--- src/rtl/vga_timing_pkg.sv ---
// Shared 640x480@60 timing constants, derived totals and sync window bounds.
// Used by the sync generator and by any pixel consumer that needs the same geometry.
package vga_timing_pkg;

    // Master clocks per pixel: 100 MHz master to 25 MHz pixel rate
    localparam int unsigned VGA_CLK_DIV = 4;

    // Horizontal timing, in pixels
    localparam int unsigned VGA_H_VISIBLE = 640;
    localparam int unsigned VGA_H_FP      = 16;
    localparam int unsigned VGA_H_SYNC    = 96;
    localparam int unsigned VGA_H_BP      = 48;
    localparam int unsigned VGA_H_TOTAL   = VGA_H_VISIBLE + VGA_H_FP + VGA_H_SYNC + VGA_H_BP;
    localparam int unsigned VGA_H_SYNC_START = VGA_H_VISIBLE + VGA_H_FP;
    localparam int unsigned VGA_H_SYNC_END   = VGA_H_SYNC_START + VGA_H_SYNC - 1;

    // Vertical timing, in lines
    localparam int unsigned VGA_V_VISIBLE = 480;
    localparam int unsigned VGA_V_FP      = 10;
    localparam int unsigned VGA_V_SYNC    = 2;
    localparam int unsigned VGA_V_BP      = 33;
    localparam int unsigned VGA_V_TOTAL   = VGA_V_VISIBLE + VGA_V_FP + VGA_V_SYNC + VGA_V_BP;
    localparam int unsigned VGA_V_SYNC_START = VGA_V_VISIBLE + VGA_V_FP;
    localparam int unsigned VGA_V_SYNC_END   = VGA_V_SYNC_START + VGA_V_SYNC - 1;

    // Output widths
    localparam int unsigned POS_W       = 10;
    localparam int unsigned FRAME_CNT_W = 8;

    typedef logic [POS_W-1:0]       pos_t;
    typedef logic [FRAME_CNT_W-1:0] frame_cnt_t;

    // Registered per-pixel decode, kept together so it updates as one unit
    typedef struct packed {
        logic disp_ena;
        logic h_sync;
        logic v_sync;
    } sync_t;

    // Sync outputs idle high, display disabled
    localparam sync_t SYNC_IDLE = '{disp_ena: 1'b0, h_sync: 1'b1, v_sync: 1'b1};

    // True when lo <= v <= hi (inclusive window)
    function automatic logic in_window(pos_t v, int unsigned lo, int unsigned hi);
        return (32'(v) >= lo) && (32'(v) <= hi);
    endfunction

endpackage

--- src/rtl/vga_pixel_tick.sv ---
// Clock-enable divider: counts 0..CLK_DIV-1 and strobes on the last count.
// With CLK_DIV = 1 the counter is pinned at 0 and the strobe stays high.
module vga_pixel_tick #(
    parameter int unsigned CLK_DIV = 4
) (
    input  logic clk,
    input  logic rst_n,
    output logic advance
);

    localparam int unsigned CNT_W = (CLK_DIV > 1) ? $clog2(CLK_DIV) : 1;
    localparam logic [CNT_W-1:0] CNT_LAST = CNT_W'(CLK_DIV - 1);

    logic [CNT_W-1:0] cnt_q;
    logic [CNT_W-1:0] cnt_d;

    // Strobe on the terminal count and wrap the divider there
    always_comb begin
        advance = (cnt_q == CNT_LAST);
        cnt_d   = advance ? '0 : cnt_q + 1'b1;
    end

    // Divider state
    always_ff @(posedge clk or negedge rst_n) begin
        if (!rst_n) begin
            cnt_q <= '0;
        end else begin
            cnt_q <= cnt_d;
        end
    end

endmodule

--- src/rtl/vga_sync_gen.sv ---
// VGA raster generator: pixel/line counters, sync and display-enable decode,
// frame-start pulse and frame counter. All outputs are registered and change
// on the same edge as the counters, so position and sync never skew.
module vga_sync_gen
    import vga_timing_pkg::*;
#(
    parameter int unsigned CLK_DIV   = VGA_CLK_DIV,
    parameter int unsigned H_VISIBLE = VGA_H_VISIBLE,
    parameter int unsigned H_FP      = VGA_H_FP,
    parameter int unsigned H_SYNC    = VGA_H_SYNC,
    parameter int unsigned H_BP      = VGA_H_BP,
    parameter int unsigned V_VISIBLE = VGA_V_VISIBLE,
    parameter int unsigned V_FP      = VGA_V_FP,
    parameter int unsigned V_SYNC    = VGA_V_SYNC,
    parameter int unsigned V_BP      = VGA_V_BP
) (
    input  logic                   Master_Clock_In,
    input  logic                   Reset_N_In,
    output logic                   Pixel_Tick_Out,
    output logic [POS_W-1:0]       Pixel_X_Out,
    output logic [POS_W-1:0]       Pixel_Y_Out,
    output logic                   Disp_Ena_Out,
    output logic                   H_Sync_Out,
    output logic                   V_Sync_Out,
    output logic                   Frame_Start_Out,
    output logic [FRAME_CNT_W-1:0] Frame_Count_Out
);

    localparam int unsigned H_TOTAL      = H_VISIBLE + H_FP + H_SYNC + H_BP;
    localparam int unsigned H_SYNC_START = H_VISIBLE + H_FP;
    localparam int unsigned H_SYNC_END   = H_SYNC_START + H_SYNC - 1;
    localparam int unsigned V_TOTAL      = V_VISIBLE + V_FP + V_SYNC + V_BP;
    localparam int unsigned V_SYNC_START = V_VISIBLE + V_FP;
    localparam int unsigned V_SYNC_END   = V_SYNC_START + V_SYNC - 1;

    localparam pos_t H_LAST = pos_t'(H_TOTAL - 1);
    localparam pos_t V_LAST = pos_t'(V_TOTAL - 1);

    logic       advance;
    pos_t       x_q, x_d;
    pos_t       y_q, y_d;
    sync_t      sync_q, sync_d;
    logic       tick_q;
    logic       frame_start_q, frame_start_d;
    frame_cnt_t frame_cnt_q, frame_cnt_d;

    vga_pixel_tick #(
        .CLK_DIV (CLK_DIV)
    ) u_pixel_tick (
        .clk     (Master_Clock_In),
        .rst_n   (Reset_N_In),
        .advance (advance)
    );

    // Next raster position: X wraps every line, Y steps only when X wraps
    always_comb begin
        x_d = x_q;
        y_d = y_q;
        if (advance) begin
            if (x_q == H_LAST) begin
                x_d = '0;
                y_d = (y_q == V_LAST) ? '0 : y_q + 1'b1;
            end else begin
                x_d = x_q + 1'b1;
            end
        end
    end

    // Decode from the next position so the registered decode lines up with the new (X,Y)
    always_comb begin
        sync_d          = sync_q;
        frame_start_d   = 1'b0;
        frame_cnt_d     = frame_cnt_q;
        if (advance) begin
            sync_d.disp_ena = (32'(x_d) < H_VISIBLE) && (32'(y_d) < V_VISIBLE);
            sync_d.h_sync   = !in_window(x_d, H_SYNC_START, H_SYNC_END);
            sync_d.v_sync   = !in_window(y_d, V_SYNC_START, V_SYNC_END);
            frame_start_d   = (x_d == '0) && (y_d == '0);
            if (frame_start_d) begin
                frame_cnt_d = frame_cnt_q + 1'b1;
            end
        end
    end

    // Counter and output registers; reset parks the raster on the last pixel so
    // the first advance lands on (0,0) and opens a new frame
    always_ff @(posedge Master_Clock_In or negedge Reset_N_In) begin
        if (!Reset_N_In) begin
            x_q           <= H_LAST;
            y_q           <= V_LAST;
            sync_q        <= SYNC_IDLE;
            tick_q        <= 1'b0;
            frame_start_q <= 1'b0;
            frame_cnt_q   <= '0;
        end else begin
            x_q           <= x_d;
            y_q           <= y_d;
            sync_q        <= sync_d;
            tick_q        <= advance;
            frame_start_q <= frame_start_d;
            frame_cnt_q   <= frame_cnt_d;
        end
    end

    // Output drive
    always_comb begin
        Pixel_Tick_Out  = tick_q;
        Pixel_X_Out     = x_q;
        Pixel_Y_Out     = y_q;
        Disp_Ena_Out    = sync_q.disp_ena;
        H_Sync_Out      = sync_q.h_sync;
        V_Sync_Out      = sync_q.v_sync;
        Frame_Start_Out = frame_start_q;
        Frame_Count_Out = frame_cnt_q;
    end

endmodule
--- config.mk ---
export PLATFORM = ihp-sg13g2
export DESIGN_NAME = vga_sync_gen
export DESIGN_NICKNAME = d
export VERILOG_FILES = /design/src/rtl/vga_timing_pkg.sv /design/src/rtl/vga_pixel_tick.sv /design/src/rtl/vga_sync_gen.sv
export SDC_FILE = /design/constraint.sdc
export NUM_CORES = 1
export LEC_CHECK = 0
export BUFFER_PORTS_ARGS = -buffer_cell sg13g2_buf_2
export CORE_MARGIN = 17
export CORE_UTILIZATION = 55
export CTS_CLUSTER_DIAMETER = 200
export DETAILED_ROUTE_END_ITERATION = 10
export PLACE_DENSITY = 0.8
export SETUP_SLACK_MARGIN = 0.15
export SKIP_CTS_REPAIR_TIMING = 1
export SYNTH_ARGS = -nofsm -noshare
export SYNTH_HDL_FRONTEND = slang
export SYNTH_HIERARCHICAL = 1
export SYNTH_SLANG_ARGS = --single-unit
--- constraint.sdc ---
create_clock -name Master_Clock_In -period 4.1 [get_ports Master_Clock_In]
set_input_delay 0.615 -clock Master_Clock_In [delete_from_list [all_inputs] [get_ports Master_Clock_In]]
set_output_delay 0.615 -clock Master_Clock_In [all_outputs]
set_load 0.02 [all_outputs]
# Word level (Yosys, flattened, before mapping)
# Index checks and enable logic that the tools add are counted.
# op_classes
addsub,4
order_cmp,6
eq_ne,3
n_mux,7
reduce_logical,9
# op_table
op,n
$mux W10,5
$add A10 B1 Y10 const B,2
$eq A10 B10 Y1 const B,2
$logic_not A10 Y1,2
$ge A10 B10 Y1 const B,1
$ge A10 B9 Y1 const B,1
$le A10 B10 Y1 const B,1
$le A10 B9 Y1 const B,1
$lt A10 B10 Y1 const B,1
$lt A10 B9 Y1 const B,1
$add A8 B1 Y8 const B,1
$logic_and A1 B1 Y1,4
$add A2 B1 Y2 const B,1
$eq A2 B2 Y1 const B,1
$logic_not A1 Y1,2
$mux W2,1
$reduce_and A2 Y1,1
$mux W1,1
# totals
register_bits,35
input_bits,2
output_inout_bits,33
word_cells,38

# Depth between registers and ports, before layout
# Gate-level depths: netlist of the first run.
# logic_depth
ltp_word,7
mapped_depth,11
ltp_nobuf,9

# Cells and area by module
# The synthesis of the first run kept the hierarchy.
# modules_own_cells
mod,n_inst,cells_each,area_per_inst_um2,seq_area_each_um2
vga_sync_gen,1,185,3191.5,1616.6
vga_pixel_tick,1,5,127.0,98.0

# Worst setup path after synthesis of the first run
# No wires, ideal clock.
# synth_path
kind,register to register
startpoint,"register x_q[6], in the netlist Pixel_X_Out[6]"
endpoint,"register frame_cnt_q[6], in the netlist Frame_Count_Out[6]"
setup_ns,0.125
t_arrival_ns,1.756
required_ns,3.975
path_slack_ns,2.219
stages_incl_launch_ff,9
n_path_buf,0
synth_period_minus_slack_ns,1.881
path_cell_list,dfrbpq_1 or4_1 or3_1 nor2_2 nand4_1 mux2_1 nor4_2 nand4_1 xnor2_1
# synth_via
elab_chain_len,6
elab_cells_between_ends,10
classes_between,add/sub (1); eq/ne (1); mux (4); reduce/logical (4)
# synth_lines
element,line_no,source
from (decl),vga_sync_gen.sv:40,"pos_t x_q, x_d;"
from (signal assigned),vga_sync_gen.sv:89,x_q <= H_LAST;
from (signal assigned),vga_sync_gen.sv:96,x_q <= x_d;
$add A10 B1 Y10 or $eq A10 B10 Y1 (tied branches),"vga_sync_gen.sv:64, vga_sync_gen.sv:60",
$mux W10,vga_sync_gen.sv:60,if (x_q == H_LAST) begin
$mux W10,vga_sync_gen.sv:59,if (advance) begin
$logic_not A10 Y1,vga_sync_gen.sv:78,frame_start_d = (x_d == '0) && (y_d == '0);
$logic_and A1 B1 Y1 (*),vga_sync_gen.sv:78,
$reduce_and A2 Y1 (no line) (*),-,
to (signal assigned),vga_sync_gen.sv:101,frame_cnt_q <= frame_cnt_d;
to (decl),vga_sync_gen.sv:45,"frame_cnt_t frame_cnt_q, frame_cnt_d;"
# Every way passes the cells marked *; elsewhere a longest branch is shown, timed or not.
# A chain may end at the register's enable or synchronous reset.

# Final worst setup path of the first run
# layout_path
startpoint,register u_pixel_tick.cnt_q[0]
endpoint,"register frame_cnt_q[6], in the netlist Frame_Count_Out[6]"
# layout_via
elab_chain_len,5
elab_cells_between_ends,7
classes_between,eq/ne (1); mux (2); reduce/logical (4)
# layout_lines
element,line_no,source
from (decl),vga_pixel_tick.sv:14,logic [CNT_W-1:0] cnt_q;
from (signal assigned),vga_pixel_tick.sv:28,cnt_q <= cnt_d;
$eq A2 B2 Y1 (*),vga_pixel_tick.sv:19,advance = (cnt_q == CNT_LAST);
net advance,vga_sync_gen.sv:39,logic advance;
$mux W10,vga_sync_gen.sv:59,
$logic_not A10 Y1,vga_sync_gen.sv:78,
$logic_and A1 B1 Y1,vga_sync_gen.sv:78,
$reduce_and A2 Y1 (no line) (*),-,
# Mark *: on every way through the listed nets, which the timed path passes. The rest lies on a longest branch.

==> impl_metrics.py, run 1 <==
metrics = {
    "run_status": {
        "status": "complete, no violations",
    },
    "route": {
        "wire_per_inst_um": 22.83,
        "ant_nets": 0,
        "vias": 1492,
        "drtIter0Drc": 154,
        "drt-total-wl_um": 5502,
        "drc": 0,
        "drt_first_pass_iters": 4,
        "viasPerCell": 6.191,
    },
    "job": {
        "cap_viol_max_count": 0,
    },
    "timing": {
        "fanout_violations": 0,
        "finClkSkew_ns": 0.004128,
        "hold_violations": 0,
        "setup_slack_ns": 1.874,
        "fin_setup_tns_ns": 0,
        "rsz0062_at_grt": "no",
        "setup_viol": 0,
        "relSlewSlack_pct": 87.95,
        "worst_slew_pin_slew_ns": 0.3023,
        "fmax_ghz": 0.4493,
        "fin_crit_sh_pct": 54.28,
        "drv_slew": 0,
        "finalCriticalPeriod_ns": 2.226,
    },
    "clock_network": {
        "path_clk_slew_ns": 0.04,
        "cts_root_buf": "buf_4",
        "clock_sinks": 35,
        "cts_tree": "built",
        "htreeDepth": 3,
        "cts_made_buffers": 9,
        "clk_latency_ns": 0.22,
        "cts_buffer_depth": 2,
    },
    "power": {
        "pwr-share-clk_pct": 26.6,
        "ir_drop_mv": 1.074,
        "combPwrFrac_pct": 0.8,
        "p_int_w": 0.0005318,
        "p_leak_nw": 146.4,
        "pwr_density_cell_mw_per_mm2": 162.1,
        "p_switching_w": 0.00008379,
        "sw_frac_of_total_pct": 13.61,
        "pwr-share-seq_pct": 72.6,
    },
    "critical_path": {
        "worst-setup-path-type": "reg2reg",
        "cp-end-kind": "register",
        "arrival_ns": 2.33,
        "cp_max_fo": 8,
        "cp.required_ns": 4.20,
        "cp-start-kind": "register",
    },
    "placed_design": {
        "port-buffer-count": 34,
        "post_dp_cell_area_mm2": 0.003642,
        "placed_cells": 227,
        "post-place-ws_ns": 1.924,
        "gp_congestion": 0.4722,
        "dp_hpwl_um": 4324,
    },
    "logic_synthesis": {
        "synth_fp_nets": 192,
        "synth-seq-cells": 35,
        "synth_seq_area_share_pct": 51.67,
        "ys_warn_count": 4,
        "synth_cells": 190,
        "syn_avg_cell_area_um2": 17.47,
        "ys_types": 27,
        "syn-cell-area_mm2": 0.003319,
        "synth_flop_cell": "dfrbpq_1",
    },
    "global_route": {
        "overflow": 0,
        "grt_first_pass_wirelength_um": 9230,
        "first_global_vias": 1478,
        "grt_use_total_pct": 6.732,
        "antenna_found_initial": 0,
        "grt_max_degree": 9,
    },
    "floorplan": {
        "n_tap_cell": 0,
        "ios": 35,
        "rows": 20,
        "dieHeight_um": 111.7,
        "initial_core_util_pct": 56.80,
        "die_area_mm2": 0.01247,
        "coreArea_mm2": 0.005842,
        "die_x_um": 111.7,
    },
    "finish": {
        "diodes": 0,
        "areaGrowthSynthToFinish_pct": 14.49,
        "fin_area_mm2": 0.003799,
        "nets": 240,
        "drive_gt1_share_pct": 18.67,
        "layout.cells.non_filler": 241,
    },
    "worst_hold_path": {
        "worstHoldPathType": "reg2reg",
    },
}
[registers in the layout, indices dropped and copies added, names as in the netlist]
register,flops
H_Sync_Out,1
u_pixel_tick/cnt_q,2
Disp_Ena_Out,1
V_Sync_Out,1
Frame_Count_Out,8
Pixel_Y_Out,10
Pixel_Tick_Out,1
Pixel_X_Out,10
Frame_Start_Out,1
[routing by layer]
layer	part of all wire [%]	GRT usage [%]	wire length, um	vias to the layer above
Metal5	0.22	0	12	-
Metal4	3.8	0.1937	207	2
Metal2	53	17.16	2903	663
Metal3	43	10.43	2378	42
Metal1	-	-	-	785
[cells in the final DEF, fill, tap and decap left out, drive strengths merged]
cell    instances
a21o            4
a21oi           4
a22oi           2
and2            3
and3            3
and4            2
buf            53
dfrbpq         35
inv            22
mux2            6
nand2          16
nand2b          3
nand3           9
nand3b          2
nand4          10
nor2           10
nor3            6
nor4           10
o21ai           7
or2             4
or3             2
or4             5
xnor2          17
xor2            6
[cell type report]
class,instances,area (um2)
clock buffer,9,130.6
clock inverter,5,27.22
fill,298,2043
inverter,17,92.53
multi-input combinational,131,1453
sequential,35,1715
timing repair buffer,44,381.0
[per-stage QoR]
stage	hold slack [ns]	utilization, %	total power, W
final	0.2726	65.03	0.0006157
after global routing	0.2899	65.03	0.0006354
after CTS	0.2771	65.03	0.0006200
after detailed placement	0.2652	62.33	0.0004575
after global placement	0.2521	62.33	0.0004573
after floorplan	0.2439	-	0.0004524
[synth_stat cells (4+ instances only)]
cell / count / area, um2
a21o_1: 4 / 50.80
a21oi_1: 4 / 36.29
buf_1: 6 / 43.55
dfrbpq_1: 35 / 1715
inv_1: 17 / 92.53
mux2_1: 6 / 108.9
nand2_1: 16 / 116.1
nand3_1: 9 / 81.65
nand4_1: 10 / 108.9
nor2_1: 9 / 65.32
nor3_1: 6 / 54.43
nor4_1: 9 / 97.98
o21ai_1: 7 / 63.50
or2_1: 4 / 36.29
or4_1: 5 / 72.58
xnor2_1: 17 / 246.8
xor2_1: 6 / 87.09
[kinds of logic (layout without fill, tap and decap cells)]
| family | Yosys count | after routing | synth area share (%) |
|---|---|---|---|
| and+or+nand+nor | 85 | 85 | 25.26 |
| DFF | 35 | 35 | 51.67 |
| muxes | 6 | 6 | 3.281 |
| buffers and inverters | 24 | 75 | 4.538 |
| AOI/OAI and AO/OA | 17 | 17 | 5.192 |
| xor gates and xnor gates | 23 | 23 | 10.06 |
[worst max-delay path, cell delays in order, from the launching register on]
cell	delay, ns
dfrbpq_1	0.20
and2_1	0.19
nand2b_1	0.16
buf_1	0.17
or4_1	0.23
nor2_2	0.10
buf_1	0.17
a21o_1	0.15
a22oi_1	0.10
nor4_2	0.31
nand4_1	0.19
xnor2_1	0.12
[path summary, 6_finish.rpt]
| path | from | end | slack (ns) | cells past startpoint |
|---|---|---|---|---|
| hold reg to reg | u_pixel_tick/cnt_q[0] | u_pixel_tick/cnt_q[0] | 0.27 | 1 |
| max in group asynchronous | Reset_N_In | Pixel_Y_Out[8] | 2.93 | 3 |
| hold / removal | u_pixel_tick/cnt_q[0] | u_pixel_tick/cnt_q[0] | 0.27 | 1 |
| setup reg to reg | u_pixel_tick/cnt_q[0] | Frame_Count_Out[6] | 1.87 | 11 |
| min in group asynchronous | Reset_N_In | Pixel_X_Out[9] | 0.63 | 1 |
| setup / recovery | u_pixel_tick/cnt_q[0] | Frame_Count_Out[6] | 1.87 | 11 |
[power groups by stage]
stage               clock network [W]     logic [W]  registers [W]
global placement                    0    0.00000520       0.000452
floorplan                           0  0.0000000194       0.000452
global route                 0.000183    0.00000575       0.000446
detailed placement                  0    0.00000536       0.000452
finish                       0.000163    0.00000521       0.000447
CTS                          0.000168    0.00000532       0.000447
Note: power is estimated with default switching activity, not from simulation.
==> run 2: changes to the inputs <==
ABC_AREA = 1   (was default)
clock period = 2.05 ns   (was 4.1 ns; I/O delays follow)
==> impl_metrics.py, run 2 <==
metrics = {
    "route": {
        "metal2_length_um": 3515,
        "drc": 0,
        "route.metal3.wl_um": 2696,
        "route.metal4.wl_um": 189,
        "drt-total-wl_um": 6423,
        "drtIter0Drc": 67,
        "viasPerCell": 5.519,
        "ant_nets": 0,
        "vias": 1744,
        "wire_per_inst_um": 20.33,
        "drt_first_pass_iters": 4,
    },
    "placed_design": {
        "dp_hpwl_um": 5062,
        "port-buffer-count": 34,
        "gp_congestion": 0.5003,
        "post_dp_cell_area_mm2": 0.003876,
    },
    "finish": {
        "layout_common_cells": "63 x nand2_1, 40 x inv_1, 36 x buf_2",
        "areaGrowthSynthToFinish_pct": 16.76,
        "final_common_cell": "nand2_1",
        "fill_cells": 312,
        "drive_gt1_share_pct": 19.62,
        "fin_area_mm2": 0.004108,
        "diodes": 0,
        "nets": 315,
    },
    "timing": {
        "fanout_violations": 0,
        "rsz0062_at_grt": "yes",
        "hold_violations": 0,
        "finalCriticalPeriod_ns": 1.798,
        "setup_viol": 0,
        "finClkSkew_ns": 0.004455,
        "fin_crit_sh_pct": 87.71,
        "relSlewSlack_pct": 90.50,
        "finalHoldWorstSlack_ns": 0.2776,
        "worst_slew_pin_slew_ns": 0.2382,
        "fmax_ghz": 0.5562,
        "fin_setup_tns_ns": 0,
        "drv_slew": 0,
    },
    "logic_synthesis": {
        "syn_avg_cell_area_um2": 14.02,
        "syn-cell-area_mm2": 0.003518,
        "synth_flop_cell": "dfrbpq_1",
        "synth_seq_area_share_pct": 48.74,
        "synth_cells": 251,
        "synth-seq-cells": 35,
        "ys_types": 22,
        "synth.largest_area_cell": "dfrbpq_1",
        "ys_warn_count": 4,
        "synth_fp_nets": 253,
        "synth.area.top_cells": "dfrbpq_1 49%, nand2_1 13%, nand3_1 8.5%, nor2_1 5.8%, inv_1 5.6%",
        "yosysMostFrequentCell": "nand2_1",
        "synth_top_area_share_pct": 48.74,
        "synthTopCellsByCount": "64 x nand2_1, 36 x inv_1, 35 x dfrbpq_1, 33 x nand3_1, 28 x nor2_1",
    },
    "floorplan": {
        "die_area_mm2": 0.01299,
        "rows": 20,
        "ios": 35,
        "die_x_um": 114.0,
        "coreArea_mm2": 0.006024,
        "initial_core_util_pct": 58.40,
        "n_tap_cell": 0,
        "dieHeight_um": 114.0,
    },
    "clock_network": {
        "clock_sinks": 35,
        "cts_buffer_depth": 2,
        "cts_made_buffers": 9,
        "cts_tree": "built",
        "cts_root_buf": "buf_4",
        "path_clk_slew_ns": 0.04,
        "clk_latency_ns": 0.22,
        "htreeDepth": 3,
    },
    "critical_path": {
        "cp-end-kind": "register",
        "crit_path_start": "u_pixel_tick/cnt_q[0]",
        "arrival_ns": 1.90,
        "cp.required_ns": 2.15,
        "reg2regPathDepth": 16,
        "r2r_start": "u_pixel_tick/cnt_q[0]",
        "cp_max_fo": 7,
        "timing.rr.end": "Frame_Count_Out[1]",
        "cp-start-kind": "register",
        "worst-setup-path-type": "reg2reg",
        "cp-endpoint": "Frame_Count_Out[1]",
        "ff2ff_setup_slack_ns": 0.25,
    },
    "job": {
        "cap_viol_max_count": 0,
    },
    "worst_hold_path": {
        "worstHoldPathType": "reg2reg",
        "hold_start": "u_pixel_tick/cnt_q[0]",
    },
    "power": {
        "ir_drop_mv": 6.601,
        "p_leak_nw": 138.8,
        "pwr_density_cell_mw_per_mm2": 299.4,
    },
    "global_route": {
        "grt_max_degree": 9,
        "grt_first_pass_wirelength_um": 10290,
        "antenna_found_initial": 0,
        "first_global_vias": 1743,
        "overflow": 0,
        "grt_use_total_pct": 7.250,
    },
    "run_status": {
        "status": "complete, no violations",
    },
}
## run 2: cell count changes in the layout (fill, tap and decap cells not counted), sizes merged, moves of 8 or more
cell / previous run / this run
xnor2: 17 / 8
inv: 22 / 42
nor2: 10 / 34
nand3: 9 / 33
buf: 53 / 61
nor4: 10 / 1
nand2: 16 / 67
## run 2: worst min-delay path by stage
| stage | depth (start not counted) | endpoint | slack (ns) |
|---|---|---|---|
| floorplan | 1 | u_pixel_tick/cnt_q[0] | 0.25 |
| global placement | 1 | u_pixel_tick/cnt_q[0] | 0.26 |
| detailed placement | 1 | u_pixel_tick/cnt_q[0] | 0.27 |
| CTS | 1 | Pixel_Y_Out[5] | 0.28 |
| global route | 1 | Pixel_Y_Out[5] | 0.27 |
| finish | 1 | u_pixel_tick/cnt_q[0] | 0.28 |
## run 2: power breakdown
group          internal (W)  switching, W
clock              0.000168      0.000157
combinational    0.00000193    0.00000911
sequential         0.000894             0
## run 2: layout make-up
class	count	area, um2	area share (%)
flip-flops and latches	35	1715	41.74
multi-input cells	178	1577	38.38
inverters	37	208.7	5.080
repair buffers	52	450.0	10.95
clock buffers	9	130.6	3.180
clock inverters	5	27.22	0.6625
## run 2: through the flow
step / instances / worst slack (ns) / util, % / total power (W)
after floorplan: 251 / 0.3963 / - / 0.0009049
after global placement: 294 / 0.2044 / 64.34 / 0.0009150
after detailed placement: 294 / 0.1094 / 64.34 / 0.0009154
after CTS: 308 / 0.09689 / 66.96 / 0.001236
after global routing: 316 / 0.08580 / 68.19 / 0.001263
final: 316 / 0.2519 / 68.19 / 0.001230
## run 2: worst max-delay path, stage by stage (launching register included)
cell,delay [ns]
dfrbpq_1,0.21
nand2_1,0.07
inv_2,0.08
inv_4,0.05
nor3_2,0.09
nand3_1,0.17
nor2_1,0.13
nand2_2,0.09
nand2_1,0.07
inv_1,0.07
nor2_1,0.11
nand3_1,0.10
nor3_1,0.11
nand3_1,0.11
buf_4,0.12
nand2_1,0.04
nand2_1,0.05
## run 2: kinds of logic after synthesis
logic type / share of synthesized area, %
flops: 48.74
buf+inv: 6.550
compound gates: 1.547
simple gates: 37.80
xor+xnor: 5.364
## run 2: metal layers
layer   share of wire, %  up-vias  global-route usage (%)
Metal3                42       38                   11.03
Metal4               2.9        2                       0
Metal2                55      761                   18.92
Metal1                 -      943                       -
Metal5              0.33        -                       0
